### config.mk
export PLATFORM = asap7
export DESIGN_NAME = nf_tpu_ins_router_flat
export DESIGN_NICKNAME = d
export VERILOG_FILES = /design/src/rtl/nf_tpu_ins_router_if.sv /design/src/rtl/nf_tpu_ins_router.sv /design/src/flat_wrapper.sv
export SDC_FILE = /design/constraint.sdc
export NUM_CORES = 1
export LEC_CHECK = 0
export BUFFER_PORTS_ARGS = -buffer_cell BUFx3_ASAP7_75t_R
export CORE_MARGIN = 2
export CORE_UTILIZATION = 50
export CORNER = TC
export DETAILED_ROUTE_END_ITERATION = 8
export GPL_TIMING_DRIVEN = 0
export PLACE_DENSITY = 0.81
export SLEW_MARGIN = 40
export SYNTH_ARGS = -nofsm -noshare
export SYNTH_HDL_FRONTEND = slang
export SYNTH_SLANG_ARGS = --single-unit
### constraint.sdc
# times in ps, capacitances in fF
create_clock -name sys_clk -period 318 [get_ports sys_clk]
set_clock_uncertainty 20 [all_clocks]
set_input_delay 15.9 -clock sys_clk [delete_from_list [all_inputs] [get_ports sys_clk]]
set_output_delay 15.9 -clock sys_clk [all_outputs]
set_load 2 [all_outputs]
### src/rtl/nf_tpu_ins_router_if.sv
// Handshake bundle for nf_tpu_ins_router: instruction input, pass-through
// output and the shared multicast slice bus with per-slice valid/ready.
interface nf_tpu_ins_router_if #(
    parameter int INS_W    = 64,
    parameter int N_SLICES = 4
);
    logic [INS_W-1:0]    in_ins;
    logic                in_ins_valid;
    logic                in_ins_ready;

    logic [INS_W-1:0]    out_ins;
    logic                out_ins_valid;
    logic                out_ins_ready;

    logic [INS_W-1:0]    out_slice_ins;
    logic [N_SLICES-1:0] out_slice_valid;
    logic [N_SLICES-1:0] out_slice_ready;

    // Environment side: produces instructions, consumes both output paths.
    modport master (
        output in_ins, in_ins_valid, out_ins_ready, out_slice_ready,
        input  in_ins_ready, out_ins, out_ins_valid, out_slice_ins, out_slice_valid
    );

    // Router side.
    modport slave (
        input  in_ins, in_ins_valid, out_ins_ready, out_slice_ready,
        output in_ins_ready, out_ins, out_ins_valid, out_slice_ins, out_slice_valid
    );
endinterface

### src/rtl/nf_tpu_ins_router.sv
// Instruction router: multicasts slice-opcode instructions to N_SLICES slices and
// forwards everything else on a registered pass-through. Optional counters: NF_TPU_ROUTER_STATS_EN.
module nf_tpu_ins_router #(
    parameter int INS_W     = 64,
    parameter int OPC_W     = 8,
    parameter int N_SLICES  = 4,
    parameter int SLICE_OPC = 5,
    parameter int FENCE_OPC = 6,
    parameter int MASK_LSB  = 8
) (
    input  logic                 sys_clk,
    input  logic                 sys_rst_n,
    nf_tpu_ins_router_if.slave   bus,
    output logic                 err_bad_mask,
    input  logic                 err_clr
`ifdef NF_TPU_ROUTER_STATS_EN
    ,
    input  logic                 stat_clr,
    output logic [31:0]          stat_slice_cnt,
    output logic [31:0]          stat_pass_cnt,
    output logic [31:0]          stat_stall_cnt
`endif
);

    logic [OPC_W-1:0]    opcode;
    logic [N_SLICES-1:0] sel_mask;
    logic                is_slice;
    logic                is_fence;
    logic                mask_zero;
    logic                pass_free;
    logic                slice_free;
    logic                fence_ok;
    logic                in_ready;
    logic                in_acc;
    logic                slice_acc;
    logic                pass_acc;
    logic                bad_acc;

    logic [INS_W-1:0]    out_ins_q, out_ins_d;
    logic                out_ins_valid_q, out_ins_valid_d;
    logic [INS_W-1:0]    out_slice_ins_q, out_slice_ins_d;
    logic [N_SLICES-1:0] pending_q, pending_d;
    logic [N_SLICES-1:0] pending_hs;
    logic                err_q, err_d;

    // ------------------------------------------------------------------
    // Classification and acceptance
    // ------------------------------------------------------------------
    always_comb begin
        opcode     = bus.in_ins[OPC_W-1:0];
        sel_mask   = bus.in_ins[MASK_LSB +: N_SLICES];
        is_slice   = (opcode == OPC_W'(SLICE_OPC));
        is_fence   = (opcode == OPC_W'(FENCE_OPC));
        mask_zero  = (sel_mask == '0);
        pass_free  = !out_ins_valid_q || bus.out_ins_ready;
        slice_free = (pending_hs == '0);
        // A fence waits until both paths are empty after this cycle's handshakes.
        fence_ok   = slice_free && pass_free;

        in_ready = pass_free;
        if (is_slice) begin
            in_ready = mask_zero || slice_free;
        end else if (is_fence) begin
            in_ready = fence_ok;
        end

        in_acc    = bus.in_ins_valid && in_ready;
        slice_acc = in_acc && is_slice && !mask_zero;
        bad_acc   = in_acc && is_slice && mask_zero;
        pass_acc  = in_acc && !is_slice;
    end

    assign bus.in_ins_ready = in_ready;

    // ------------------------------------------------------------------
    // Pass-through register
    // ------------------------------------------------------------------
    always_comb begin
        out_ins_d       = out_ins_q;
        out_ins_valid_d = out_ins_valid_q;
        if (pass_acc) begin
            out_ins_d       = bus.in_ins;
            out_ins_valid_d = 1'b1;
        end else if (bus.out_ins_ready) begin
            out_ins_valid_d = 1'b0;
        end
    end

    always_ff @(posedge sys_clk or negedge sys_rst_n) begin
        if (!sys_rst_n) begin
            out_ins_q       <= '0;
            out_ins_valid_q <= 1'b0;
        end else begin
            out_ins_q       <= out_ins_d;
            out_ins_valid_q <= out_ins_valid_d;
        end
    end

    assign bus.out_ins       = out_ins_q;
    assign bus.out_ins_valid = out_ins_valid_q;

    // ------------------------------------------------------------------
    // Multicast slice tracker: each selected slice clears its own bit on
    // handshake; a new instruction loads only once every bit would clear.
    // ------------------------------------------------------------------
    for (genvar gi = 0; gi < N_SLICES; gi++) begin : g_slice
        assign pending_hs[gi] = pending_q[gi] && !bus.out_slice_ready[gi];
        assign pending_d[gi]  = slice_acc ? sel_mask[gi] : pending_hs[gi];
    end

    always_comb begin
        out_slice_ins_d = out_slice_ins_q;
        if (slice_acc) begin
            out_slice_ins_d = bus.in_ins;
        end
    end

    always_ff @(posedge sys_clk or negedge sys_rst_n) begin
        if (!sys_rst_n) begin
            out_slice_ins_q <= '0;
            pending_q       <= '0;
        end else begin
            out_slice_ins_q <= out_slice_ins_d;
            pending_q       <= pending_d;
        end
    end

    assign bus.out_slice_ins   = out_slice_ins_q;
    assign bus.out_slice_valid = pending_q;

    // ------------------------------------------------------------------
    // Sticky error: clear wins over a same-cycle set.
    // ------------------------------------------------------------------
    always_comb begin
        err_d = err_q;
        if (err_clr) begin
            err_d = 1'b0;
        end else if (bad_acc) begin
            err_d = 1'b1;
        end
    end

    always_ff @(posedge sys_clk or negedge sys_rst_n) begin
        if (!sys_rst_n) begin
            err_q <= 1'b0;
        end else begin
            err_q <= err_d;
        end
    end

    assign err_bad_mask = err_q;

`ifdef NF_TPU_ROUTER_STATS_EN
    // ------------------------------------------------------------------
    // Saturating event counters. Zero-mask slice instructions are still
    // accepted, so they count as slice accepts.
    // ------------------------------------------------------------------
    logic [2:0]       stat_inc;
    logic [2:0][31:0] stat_cnt;

    assign stat_inc[0] = in_acc && is_slice;
    assign stat_inc[1] = pass_acc;
    assign stat_inc[2] = bus.in_ins_valid && !in_ready;

    for (genvar gi = 0; gi < 3; gi++) begin : g_stat
        logic [31:0] cnt_q, cnt_d;

        always_comb begin
            cnt_d = cnt_q;
            if (stat_clr) begin
                cnt_d = '0;
            end else if (stat_inc[gi] && (cnt_q != 32'hFFFF_FFFF)) begin
                cnt_d = cnt_q + 32'd1;
            end
        end

        always_ff @(posedge sys_clk or negedge sys_rst_n) begin
            if (!sys_rst_n) begin
                cnt_q <= '0;
            end else begin
                cnt_q <= cnt_d;
            end
        end

        assign stat_cnt[gi] = cnt_q;
    end

    assign stat_slice_cnt = stat_cnt[0];
    assign stat_pass_cnt  = stat_cnt[1];
    assign stat_stall_cnt = stat_cnt[2];
`endif

endmodule
### src/flat_wrapper.sv
// flat-port wrapper written by rule: the top's interface ports become plain ports
module nf_tpu_ins_router_flat 
#(
    parameter int INS_W     = 64,
    parameter int OPC_W     = 8,
    parameter int N_SLICES  = 4,
    parameter int SLICE_OPC = 5,
    parameter int FENCE_OPC = 6,
    parameter int MASK_LSB  = 8
)
  (sys_clk, sys_rst_n, err_bad_mask, err_clr, bus_in_ins, bus_in_ins_valid, bus_out_ins_ready, bus_out_slice_ready, bus_in_ins_ready, bus_out_ins, bus_out_ins_valid, bus_out_slice_ins, bus_out_slice_valid);
  nf_tpu_ins_router_if #(.INS_W(INS_W), .N_SLICES(N_SLICES)) bus_i ();
  input  logic sys_clk;
  input  logic sys_rst_n;
  output logic err_bad_mask;
  input  logic err_clr;
  input wire logic [$bits(bus_i.in_ins)-1:0] bus_in_ins;
  input wire logic [$bits(bus_i.in_ins_valid)-1:0] bus_in_ins_valid;
  input wire logic [$bits(bus_i.out_ins_ready)-1:0] bus_out_ins_ready;
  input wire logic [$bits(bus_i.out_slice_ready)-1:0] bus_out_slice_ready;
  output wire logic [$bits(bus_i.in_ins_ready)-1:0] bus_in_ins_ready;
  output wire logic [$bits(bus_i.out_ins)-1:0] bus_out_ins;
  output wire logic [$bits(bus_i.out_ins_valid)-1:0] bus_out_ins_valid;
  output wire logic [$bits(bus_i.out_slice_ins)-1:0] bus_out_slice_ins;
  output wire logic [$bits(bus_i.out_slice_valid)-1:0] bus_out_slice_valid;
  assign bus_i.in_ins = bus_in_ins;
  assign bus_i.in_ins_valid = bus_in_ins_valid;
  assign bus_i.out_ins_ready = bus_out_ins_ready;
  assign bus_i.out_slice_ready = bus_out_slice_ready;
  assign bus_in_ins_ready = bus_i.in_ins_ready;
  assign bus_out_ins = bus_i.out_ins;
  assign bus_out_ins_valid = bus_i.out_ins_valid;
  assign bus_out_slice_ins = bus_i.out_slice_ins;
  assign bus_out_slice_valid = bus_i.out_slice_valid;
  nf_tpu_ins_router #(.INS_W(INS_W), .OPC_W(OPC_W), .N_SLICES(N_SLICES), .SLICE_OPC(SLICE_OPC), .FENCE_OPC(FENCE_OPC), .MASK_LSB(MASK_LSB)) u_core (.sys_clk(sys_clk), .sys_rst_n(sys_rst_n), .bus(bus_i), .err_bad_mask(err_bad_mask), .err_clr(err_clr));
endmodule
### Yosys cells after proc, flatten, opt, wreduce, memory -nomap -nowiden

Index checks and enable logic that the tools add are counted.

* flip-flop bits (word level): 134
* bits in latches: 0
* RAM bits: 0
* bits in read-only memories: 0
* output and inout bits: 135
* logic and storage cells: 40
* memories: 0

* add/subtract/negate cells: 0
* multiply operators: 0
* div/mod/pow operators: 0
* order comparisons: 0
* equality and inequality tests: 2
* shifts and indexed selects: 0
* mux-type cells: 10
* bitwise gates (word level): 0
* reduce and logical (&&, ||, !) cells: 23

Operators by type and width (count)
* 8-bit by 3-bit == test with 1-bit output (second input constant): 2
* 1-bit logical AND: 10
* 1-bit two-way mux: 10
* 4-bit zero test: 2
* 1-bit zero test: 7
* 2-bit nonzero test: 2
* 1-bit logical OR: 2

### Depth between registers and ports, before layout

Gate-level depths: netlist of run 1.

* depth after elaboration: 11
* mapped depth: 8

### Least setup slack after synthesis of run 1

No wires, ideal clock.

* path kind: in2reg
* start point: in bus_in_ins[5]
* end point: reg u_core.out_ins_q[0] (netlist: u_core.bus.out_ins[0])
* setup time: 18.8 ps
* arrival time: 253.7 ps
* required time: 279.2 ps
* setup slack: 25.5 ps
* stages on the path: 8
* path buffers: 3
* path through: OR4x1 OR5x1 BUFx3 OA211x2 NAND2x1 BUFx6f BUFx6f AO21x2

* word-level cells in the longest chain between the ends: 5
* elaborated cells on any way between the ends: 7

RTL lines
* start: declaration: RTL line flat_wrapper.sv:17 `input wire logic [$bits(bus_i.in_ins)-1:0] bus_in_ins;`
* 8-bit by 3-bit == test with 1-bit output: RTL line nf_tpu_ins_router.sv:53 `is_fence = (opcode == OPC_W'(FENCE_OPC));`
* 1-bit two-way mux: RTL line nf_tpu_ins_router.sv:63 `end else if (is_fence) begin`
* 1-bit two-way mux: RTL line nf_tpu_ins_router.sv:61 `if (is_slice) begin`
* 1-bit logical AND: RTL line nf_tpu_ins_router.sv:67 `in_acc = bus.in_ins_valid && in_ready;`
* 1-bit logical AND *: RTL line nf_tpu_ins_router.sv:70 `pass_acc = in_acc && !is_slice;`
* end signal: assignment: RTL line nf_tpu_ins_router.sv:94 `out_ins_q <= out_ins_d;`
* end: declaration: RTL line nf_tpu_ins_router.sv:39 `logic [INS_W-1:0] out_ins_q, out_ins_d;`

Every way passes the cells marked *; elsewhere a longest branch is shown, timed or not.
A chain may end at the register's enable or synchronous reset.

### Worst setup path after layout of run 1

* start point: reg u_core.pending_q[1] (netlist: u_core.bus.out_slice_valid[1])
* end point: out bus_in_ins_ready

* word-level cells in the longest chain between the ends: 5
* elaborated cells on any way between the ends: 6

RTL lines
* start: declaration: RTL line nf_tpu_ins_router.sv:42 `logic [N_SLICES-1:0] pending_q, pending_d;`
* start signal: assignment: RTL line nf_tpu_ins_router.sv:124 `pending_q <= pending_d;`
* 1-bit logical AND *: RTL line nf_tpu_ins_router.sv:107 `assign pending_hs[gi] = pending_q[gi] && !bus.out_slice_ready[gi];`
* 4-bit zero test *: RTL line nf_tpu_ins_router.sv:56 `slice_free = (pending_hs == '0);`
* 1-bit logical AND: RTL line nf_tpu_ins_router.sv:58 `fence_ok = slice_free && pass_free;`
* 1-bit two-way mux: RTL line nf_tpu_ins_router.sv:63
* 1-bit two-way mux *: RTL line nf_tpu_ins_router.sv:61
* end: declaration: RTL line flat_wrapper.sv:21 `output wire logic [$bits(bus_i.in_ins_ready)-1:0] bus_in_ins_ready;`

Marks and branches as above.

==> impl_metrics.yaml, run 1 <==
run_status:
  result_of_the_run: "finished, violations left"
  failed_checks: "negative setup slack"
grt:
  gr-total-overflow: 0
  vias_in_the_first_global_route: 7286
  grt_first_pass_wirelength_um: 3880
  maximum_number_of_pins_on_one_net_before_global_route_repair: 46
  groute.usage.overall_pct: 10.3
floorplan:
  fp.dieArea_um2: 296
  boundaryPins: 208
  die_height_um: 17.2
  die_x_um: 17.2
  std_cell_rows: 48
  initial_core_util_pct: 51.3
  core-area_um2: 170
yosys:
  synth.largest_area_cell: "DFFASRHQNx1"
  synthDistinctLibCells: 24
  post_synth_instance_area_um2: 87.3
  yosys_reg_bits: 134
  synth.yosys.warnings: 1
  synth_xor_area_share_pct: 0
  mean_area_per_synthesized_cell_um2: 0.151
  synth_top_cell_area_share_pct: 58.2
  synth_fa_ha_area_share_pct: 0
  syn-instance-count: 579
  leading_post_synthesis_cells_by_cell_area: "DFFASRHQNx1 58%, INVx1 7.1%, AND3x1 6.3%, OA21x2 6.2%, AO21x2 5.8%"
  synth_compound_gate_area_share_pct: 15.1
  post_synth_and_or_nand_nor_area_fraction_pct: 14.2
  synth_seq_area_share_pct: 58.2
  synth_comb_area_leader: "compound AO/OA/AOI/OAI gates"
timing:
  rsz0062_at_grt: "yes"
  fmax_mhz: 3080
  timing.final.ws_setup_ps: -6.86
  relSlewSlack_pct: 62.3
  tightest_slew_ps: 121
  hold_violations: 0
  finalMaxSlewViolations: 0
  timing.final.setup_violations: 1
  timing.final.crit_share_pct: 102
  fin_worst_hold_slack_ps: 3.64
  min_clock_period_post_route_ps: 325
  fin_tns_setup_ps: -6.86
placement:
  port-buffer-count: 207
  gp_congestion: 0.582
  place.detailed.instances: 1018
  placed_area_um2: 115
  total_half_perimeter_wirelength_after_legalization_and_detailed_placement_um: 1720
setup_path:
  crit_path_end_kind: "output pin"
  cp-start-kind: "flip-flop"
  path_class: "flip-flop to output pin"
  cp_slowest_stage_delay_ps: 65
  cp.arrival_ps: 289
  cpMostUsedCell: "BUFx6f"
  critPathMaxFanout: 2
  critPathTopFamily: "flip-flops"
  worstPathBufferInverterCount: 2
  crit_slowest_cell: "DFFASRHQNx1"
  critical_path_required_ps: 282
  worstPathCellList: "OAI22x1, NOR3x1, OA211x2, BUFx6f, OR2x2, BUFx6f"
routing:
  detail-route-antenna-nets: 0
  detail_route.first_pass.iterations: 4
  totalWireLength_um: 2860
  drt_iter0_markers: 181
  drt-wirelength-per-cell_um: 2.10
  avgViaCountPerCell: 6.12
  vias: 8352
  remaining_drc_errors: 0
min_path:
  worst_hold_path_type: "input pin to flip-flop"
power:
  static-leakage-power_nw: 128
  finalPower_mw: 1.32
  power_density_nw_per_um2: 9210
  vdd_drop_max_v: 0.00394
cells_and_area:
  stdcell_area_um2: 143
  layout_common_cells: "323 x BUFx2, 211 x BUFx3, 141 x INVx1"
  layout.cells.most_common: "BUFx2"
  finalNonFillerCells: 1365
  drive_gt1_share_pct: 55.6
  area.growth.synth_to_final_pct: 64.0
  num_antenna_cells: 0
  fillCellCount: 677
  final_nets: 1329
cts:
  cts.htree.levels: 4
  cts.clk_slew.worst_paths_ps: 16
  ctsLongestPathBuffers: 2
  cts.sinks: 134
  cts_buffers: 17
  cts_root_buf: "BUFx4"
  worst_skew_late_latency_ps: 83
  cts_tree: "done"
run:
  drv.max_cap_violation_count: 0
cell type report:
class / instances / area, um^2 / share of cell area [%]
clock buffer: 19 / 3.78 / 2.64
inverter: 141 / 6.17 / 4.31
buffer: 34 / 4.58 / 3.20
tie: 134 / 5.86 / 4.09
multi-input combinational: 268 / 25.6 / 17.9
tap: 96 / 2.80 / 1.96
sequential: 134 / 50.8 / 35.5
timing repair buffer: 526 / 42.4 / 29.6
clock inverter: 13 / 1.18 / 0.825
repair_timing:
item                       in CTS  in global routing
gates resized for setup         3                  2
setup endpoints to repair       1                 64
hold endpoints to repair      260                 72
setup buffers                   3                  1
hold buffers                  211                102
pin swaps                       3                  2
registers in the layout, indices dropped and copies added, names as in the netlist:
name and cells:
u_core.bus.out_ins 64, u_core.bus.out_slice_ins 64, u_core.bus.out_slice_valid 4, u_core.bus.out_ins_valid 1, u_core.err_bad_mask 1
path summary, 6_finish.rpt:
| path | from | end | slack, ps | cells past startpoint |
|---|---|---|---|---|
| max | u_core.bus.out_slice_valid[1] | bus_in_ins_ready | -7 | 6 |
| min | bus_in_ins[27] | u_core.bus.out_slice_ins[27] | 4 | 6 |
| max reg2reg | u_core.bus.out_slice_valid[3] | u_core.bus.out_slice_ins[44] | 4 | 7 |
| min reg2reg | u_core.bus.out_slice_ins[0] | u_core.bus.out_slice_ins[0] | 37 | 1 |
| max in group asynchronous | sys_rst_n | u_core.bus.out_ins[36] | 133 | 8 |
| min in group asynchronous | sys_rst_n | u_core.bus.out_slice_ins[46] | 8 | 6 |
routing by layer:
| metal | share of wire (%) | global-route usage, % | routed length [um] |
|---|---|---|---|
| M2 | 30 | 20.4 | 871 |
| M6 | 0 | 0 | 0 |
| M4 | 11 | 3.98 | 328 |
| M5 | 5.1 | 4.48 | 146 |
| M7 | 0.17 | 0.191 | 5 |
| M3 | 53 | 21.2 | 1510 |
cells by family after synthesis:
| group | Yosys count |
|---|---|
| buffers and inverters | 176 |
| other | 1 |
| DFF | 134 |
| and+or+nand+nor | 139 |
| AOI/OAI and AO/OA | 129 |
Yosys cell counts:
master / instances
AND2x2: 7
NOR3x1: 2
AO22x1: 6
OA21x2: 53
BUFx2: 10
NAND2x1: 56
DFFASRHQNx1: 134
TIEHIx1: 1
OR2x2: 2
AND3x1: 63
NOR2x1: 2
AO21x1: 16
OR5x1: 2
BUFx6f: 13
OA211x2: 1
INVx1: 141
OAI22x1: 1
AO21x2: 50
OR4x1: 3
BUFx3: 3
AOI21x1: 2
OR3x1: 2
BUFx4f: 4
BUFx12f: 5
power by group:
group          leakage, nW  total, mW  internal, mW  switching [mW]
Sequential            24.4      0.476         0.458          0.0178
Combinational         96.2      0.356         0.193           0.163
Clock                 7.05      0.486         0.266           0.220
Total                  128       1.32         0.918           0.401
stage by stage:
step,utilization [%],setup WS (ps)
floorplan,-,25.5
global placement,67.0,-12.6
detailed placement,67.7,-12.0
CTS,79.8,-10.6
global route,84.2,-16.9
finish,84.2,-6.86
worst register-to-register path, stage delays in order (launching register included):
cell	delay, ps
DFFASRHQNx1	64
OAI22x1	24
OR3x1	41
OR4x1	42
BUFx6f	26
BUFx4f	31
NAND2x1	22
OA21x2	25
Power figures use the tool's default switching activity.
==> run 2, diff against run 1 <==
--- a/config.mk
+++ b/config.mk
@@ -6,7 +6,6 @@
 export NUM_CORES = 1
 export LEC_CHECK = 0
 export BUFFER_PORTS_ARGS = -buffer_cell BUFx3_ASAP7_75t_R
-export CORE_MARGIN = 2
 export CORE_UTILIZATION = 50
 export CORNER = TC
 export DETAILED_ROUTE_END_ITERATION = 8
==> constraint.sdc (replaced) <==
# times in ps, capacitances in fF
create_clock -name sys_clk -period 340 [get_ports sys_clk]
set_clock_uncertainty 20 [all_clocks]
set_input_delay 17 -clock sys_clk [delete_from_list [all_inputs] [get_ports sys_clk]]
set_output_delay 17 -clock sys_clk [all_outputs]
set_load 2 [all_outputs]
==> run 2 against run 1 <==
Net effect:
- the flow now finishes without violations
- power fell by 4.4%
- combinational power decreased by 4%
- via count is 2.8% higher
- core utilization increased by 1.9 points
- first-iteration DRC count increased by 33%
- design area is 2.7% higher
- count of clock-buffer cells in the layout rose by 2
- sequential power decreased by 6.3%
- non-clock buffer count grew 50
- critical path type is now flip-flop to flip-flop
- largest cell class unchanged
==> impl_metrics.yaml, run 2 (synthesized netlist as in run 1, its figures left out) <==
run_status:
  result_of_the_run: "completed"
grt:
  gr-total-overflow: 0
  maximum_number_of_pins_on_one_net_before_global_route_repair: 53
  groute.usage.overall_pct: 12.5
  grt_first_pass_wirelength_um: 3650
  vias_in_the_first_global_route: 7237
floorplan:
  initial_core_util_pct: 51.1
  fp.dieArea_um2: 231
  core-area_um2: 171
  die_height_um: 15.2
  boundaryPins: 208
  std_cell_rows: 48
  die_x_um: 15.2
timing:
  relSlewSlack_pct: 78.9
  fmax_mhz: 2990
  timing.final.crit_share_pct: 98.4
  timing.final.ws_setup_ps: 5.33
  hold_violations: 0
  rsz0062_at_grt: "no"
  timing.final.setup_violations: 0
  fin_worst_hold_slack_ps: 4.53
  min_clock_period_post_route_ps: 335
  fin_tns_setup_ps: 0
  tightest_slew_ps: 67.6
  finalMaxSlewViolations: 0
routing:
  totalWireLength_um: 2860
  m4RoutedLength_um: 316
  wl_m3_um: 1550
  detail-route-antenna-nets: 0
  detail_route.first_pass.iterations: 4
  drt-wirelength-per-cell_um: 2.02
  avgViaCountPerCell: 6.07
  remaining_drc_errors: 0
  drt_iter0_markers: 240
  m2Wirelength_um: 818
  vias: 8589
power:
  static-leakage-power_nw: 134
  clock_power_share_pct: 37.4
  p_comb_share_pct: 27.2
  power.share.sequential_pct: 35.4
  finalPower_mw: 1.26
  power_density_nw_per_um2: 8570
  total_switching_power_uw: 380
  vdd_drop_max_v: 0.00388
  power.share.switching_pct: 30.2
  p_int_uw: 880
placement:
  placed_area_um2: 115
  port-buffer-count: 207
  dp_worst_setup_slack_ps: 8.96
  total_half_perimeter_wirelength_after_legalization_and_detailed_placement_um: 1520
  place.detailed.instances: 1017
  gp_congestion: 0.577
cts:
  cts_root_buf: "BUFx4"
  post_cts_resized: 0
  cts_tree: "done"
  cts.clk_slew.worst_paths_ps: 15
  cts_buffers: 17
  worst_skew_late_latency_ps: 83
  cts.sinks: 134
  cts.htree.levels: 4
  ctsLongestPathBuffers: 2
cells_and_area:
  layout.cells.most_common: "BUFx2"
  final_nets: 1379
  num_antenna_cells: 0
  fin_util_pct: 86.1
  drive_gt1_share_pct: 57.2
  layout_common_cells: "372 x BUFx2, 213 x BUFx3, 141 x INVx1"
  area.growth.synth_to_final_pct: 68.5
  finalNonFillerCells: 1415
  stdcell_area_um2: 147
setup_path:
  critPathMaxFanout: 10
  cp.arrival_ps: 378
  r2r_start: "u_core.bus.out_slice_valid[3]"
  worstPathBufferInverterCount: 3
  r2r_end: "u_core.bus.out_slice_ins[51]"
  crit_path_end_kind: "flip-flop"
  worst-r2r-setup-slack_ps: 5
  critical_path_required_ps: 383
  path_class: "flip-flop to flip-flop"
  crit_slowest_cell: "DFFASRHQNx1"
  worstPathCellList: "OAI22x1, OR3x1, OR4x1, BUFx6f, BUFx4f, NAND2x1, OA21x2, BUFx2"
  r2r.worst_path.cells: 8
  critPathTopFamily: "simple AND/OR/NAND/NOR gates"
  cp_slowest_stage_delay_ps: 65
  cp-start-kind: "flip-flop"
min_path:
  holdPathEnd: "u_core.bus.out_ins[22]"
  worst_hold_path_type: "input pin to flip-flop"
  hold_path.startpoint: "bus_in_ins[22]"
  worstHoldPathCells: 6
run:
  drv.max_cap_violation_count: 0
## run 2: layout make-up
class                      count  area, um^2
sequential                   134        50.8
timing repair buffer         576        46.1
multi-input combinational    268        25.6
fill                         623        23.7
inverter                     141        6.17
tie                          134        5.86
buffer                        34        4.52
clock buffer                  21        4.05
tap                           96        2.80
clock inverter                11        1.09
## run 2: worst max path at each step
stage	start	endpoint	slack, ps	cells past startpoint
2_1_floorplan	bus_in_ins[5]	u_core.bus.out_ins[0]	46	8
5_1_grt	u_core.bus.out_slice_valid[3]	u_core.bus.out_slice_ins[46]	0.6	8
3_3_place_gp	bus_in_ins[5]	u_core.bus.out_ins[52]	8	9
3_5_place_dp	bus_in_ins[5]	u_core.bus.out_ins[53]	9	9
4_1_cts	u_core.bus.out_slice_valid[3]	bus_in_ins_ready	6	6
6_report	u_core.bus.out_slice_valid[3]	u_core.bus.out_slice_ins[51]	5	8
## run 2: power by group through the flow
stage	clock network, mW	registers [mW]	logic, mW
3_5_place_dp	0	0.453	0.259
3_3_place_gp	0	0.453	0.254
6_report	0.472	0.446	0.342
4_1_cts	0.468	0.445	0.302
5_1_grt	0.486	0.447	0.355
2_1_floorplan	0	0.451	0.145
## run 2: routing by layer
layer | global-route usage [%] | up-vias | part of all wire (%)
M1 | - | 3107 | -
M2 | 25.2 | 4504 | 29
M3 | 27.2 | 799 | 54
M4 | 3.95 | 175 | 11
M5 | 4.66 | 2 | 5.8
M6 | 0 | 2 | 0
M7 | 0 | - | 0.035
## run 2: repair_timing
| action | in CTS | in global routing |
|---|---|---|
| hold endpoints to repair | 260 | 113 |
| pin swaps | 2 | 2 |
| setup endpoints to repair | 1 | 5 |
| hold buffers | 211 | 150 |
| setup buffers | 3 | 1 |
## run 2: worst reg2reg max path, stage delays in order (launching register included)
cell	delay, ps
DFFASRHQNx1	65
OAI22x1	25
OR3x1	43
OR4x1	42
BUFx6f	26
BUFx4f	32
NAND2x1	19
OA21x2	24
BUFx2	18
==> run 3, diff against run 2 <==
--- a/config.mk
+++ b/config.mk
@@ -11,6 +11,7 @@
 export DETAILED_ROUTE_END_ITERATION = 8
 export GPL_TIMING_DRIVEN = 0
 export PLACE_DENSITY = 0.81
+export RECOVER_POWER = 100
 export SLEW_MARGIN = 40
 export SYNTH_ARGS = -nofsm -noshare
 export SYNTH_HDL_FRONTEND = slang
==> run 3 against run 2 <==
Net effect:
- via count up 0.36%
- cell count unchanged
- highest routed layer is now M5
- worst setup slack worse by 0.24 ps
- largest power group unchanged
- sequential power about the same
- global-route usage unchanged
- non-clock buffer count unchanged
- critical endpoint unchanged
- count of clock-buffer cells in the layout unchanged
- die area unchanged
==> impl_metrics.yaml, run 3 (synthesized netlist as in run 1, its figures left out) <==
cells_and_area:
  num_antenna_cells: 0
  layout.cells.most_common: "BUFx2"
  stdcell_area_um2: 144
  drive_gt1_share_pct: 57.2
  final_nets: 1379
  area.growth.synth_to_final_pct: 64.9
  layout_common_cells: "514 x BUFx2, 141 x INVx1, 134 x DFFASRHQNx1, 134 x TIEHIx1, 77 x BUFx3"
  fin_util_pct: 84.3
cts:
  cts.clk_slew.worst_paths_ps: 16
  cts_tree: "done"
  cts.htree.levels: 4
  ctsLongestPathBuffers: 2
  cts_buffers: 17
  cts_root_buf: "BUFx4"
  post_cts_resized: 0
  worst_skew_late_latency_ps: 83
  cts.sinks: 134
setup_path:
  critical_path_required_ps: 383
  critPathMaxFanout: 10
  crit_path_end_kind: "flip-flop"
  cp.arrival_ps: 378
  path_class: "flip-flop to flip-flop"
  cp-start-kind: "flip-flop"
power:
  vdd_drop_max_v: 0.00386
  static-leakage-power_nw: 125
  power_density_nw_per_um2: 8610
floorplan:
  die_x_um: 15.2
  fp.dieArea_um2: 231
  die_height_um: 15.2
  std_cell_rows: 48
  initial_core_util_pct: 51.1
  core-area_um2: 171
  boundaryPins: 208
routing:
  dr.max_layer_used: "M5"
  totalWireLength_um: 2870
  drt-wirelength-per-cell_um: 2.03
  vias: 8620
  detail_route.first_pass.iterations: 4
  remaining_drc_errors: 0
  avgViaCountPerCell: 6.09
  detail-route-antenna-nets: 0
  m4RoutedLength_um: 317
  wl_m3_um: 1570
  drt_iter0_markers: 253
  m2Wirelength_um: 821
timing:
  rsz0062_at_grt: "no"
  fmax_mhz: 2990
  fin_tns_setup_ps: 0
  timing.final.crit_share_pct: 98.5
  finalMaxSlewViolations: 0
  tightest_slew_ps: 237
  min_clock_period_post_route_ps: 335
  hold_violations: 0
  relSlewSlack_pct: 25.8
  timing.final.setup_violations: 0
run:
  drv.max_cap_violation_count: 0
run_status:
  result_of_the_run: "completed"
grt:
  gr-total-overflow: 0
  vias_in_the_first_global_route: 7237
  maximum_number_of_pins_on_one_net_before_global_route_repair: 53
  groute.usage.overall_pct: 12.5
  grt_first_pass_wirelength_um: 3650
placement:
  port-buffer-count: 207
  total_half_perimeter_wirelength_after_legalization_and_detailed_placement_um: 1520
  gp_congestion: 0.577
  placed_area_um2: 115
min_path:
  worst_hold_path_type: "input pin to async pin"
-- run 3: cell types whose count changed in the layout (fill, tap and decap cells not counted) --
cell,before,now
BUFx10,20,19
BUFx12,1,0
BUFx2,372,514
BUFx24,2,0
BUFx3,213,77
BUFx6f,13,11
-- run 3: final cells by class --
type,instances,area (um^2)
Sequential cell,134,50.8
Tie cell,134,5.86
Tap cell,96,2.80
Clock inverter,11,1.09
Inverter,141,6.17
Fill cell,732,26.9
Buffer,34,4.43
Clock buffer,21,4.05
Timing Repair Buffer,576,43.1
Multi-Input combinational cell,268,25.6
-- run 3: where the power goes --
group | leakage [nW] | total, mW | internal, mW | switching, mW
logic | 93.7 | 0.321 | 0.168 | 0.153
registers | 24.4 | 0.446 | 0.429 | 0.0173
clock network | 7.38 | 0.471 | 0.263 | 0.208
total | 125 | 1.24 | 0.860 | 0.378
-- run 3: critical path: stages (launching register included) --
cell         delay (ps)
DFFASRHQNx1          66
OAI22x1              25
OR3x1                42
OR4x1                42
BUFx6f               26
BUFx4f               31
NAND2x1              17
OA21x2               24
BUFx2                18
-- run 3: per-layer routing --
layer,track usage [%],up-vias
M7,0,-
M6,0,0
M5,4.66,0
M4,3.95,182
M3,27.2,826
M2,25.2,4505
M1,-,3107
-- run 3: final timing paths --
check / slack, ps / cells after the start / end / startpoint
max in group asynchronous: 108 / 9 / u_core.bus.out_ins[19] / sys_rst_n
min reg2reg: 36 / 1 / u_core.bus.out_slice_ins[0] / u_core.bus.out_slice_ins[0]
min in group sys_clk: 5 / 6 / u_core.bus.out_ins[22] / bus_in_ins[22]
max: 5 / 8 / u_core.bus.out_slice_ins[51] / u_core.bus.out_slice_valid[3]
min: 4 / 7 / u_core.bus.out_ins[48] / sys_rst_n
max reg2reg: 5 / 8 / u_core.bus.out_slice_ins[51] / u_core.bus.out_slice_valid[3]
-- run 3: what timing repair did --
| action | in CTS | in global routing |
|---|---|---|
| pin swaps | 2 | 2 |
| hold buffers | 211 | 150 |
| setup buffers | 3 | 1 |
| setup endpoints to repair | 1 | 5 |
| hold endpoints to repair | 260 | 113 |
-- run 3: metrics by stage --
step / total power, mW / worst slack (ps) / std cells / hold WS, ps
after floorplan: 0.596 / 46.4 / 712 / -24.2
after global placement: 0.707 / 7.80 / 1015 / 6.95
after detailed placement: 0.712 / 8.96 / 1017 / 0.607
after CTS: 1.22 / 6.47 / 1262 / -55.4
after global routing: 1.27 / 0.564 / 1415 / 0.0100
final: 1.24 / 5.09 / 1415 / 3.63
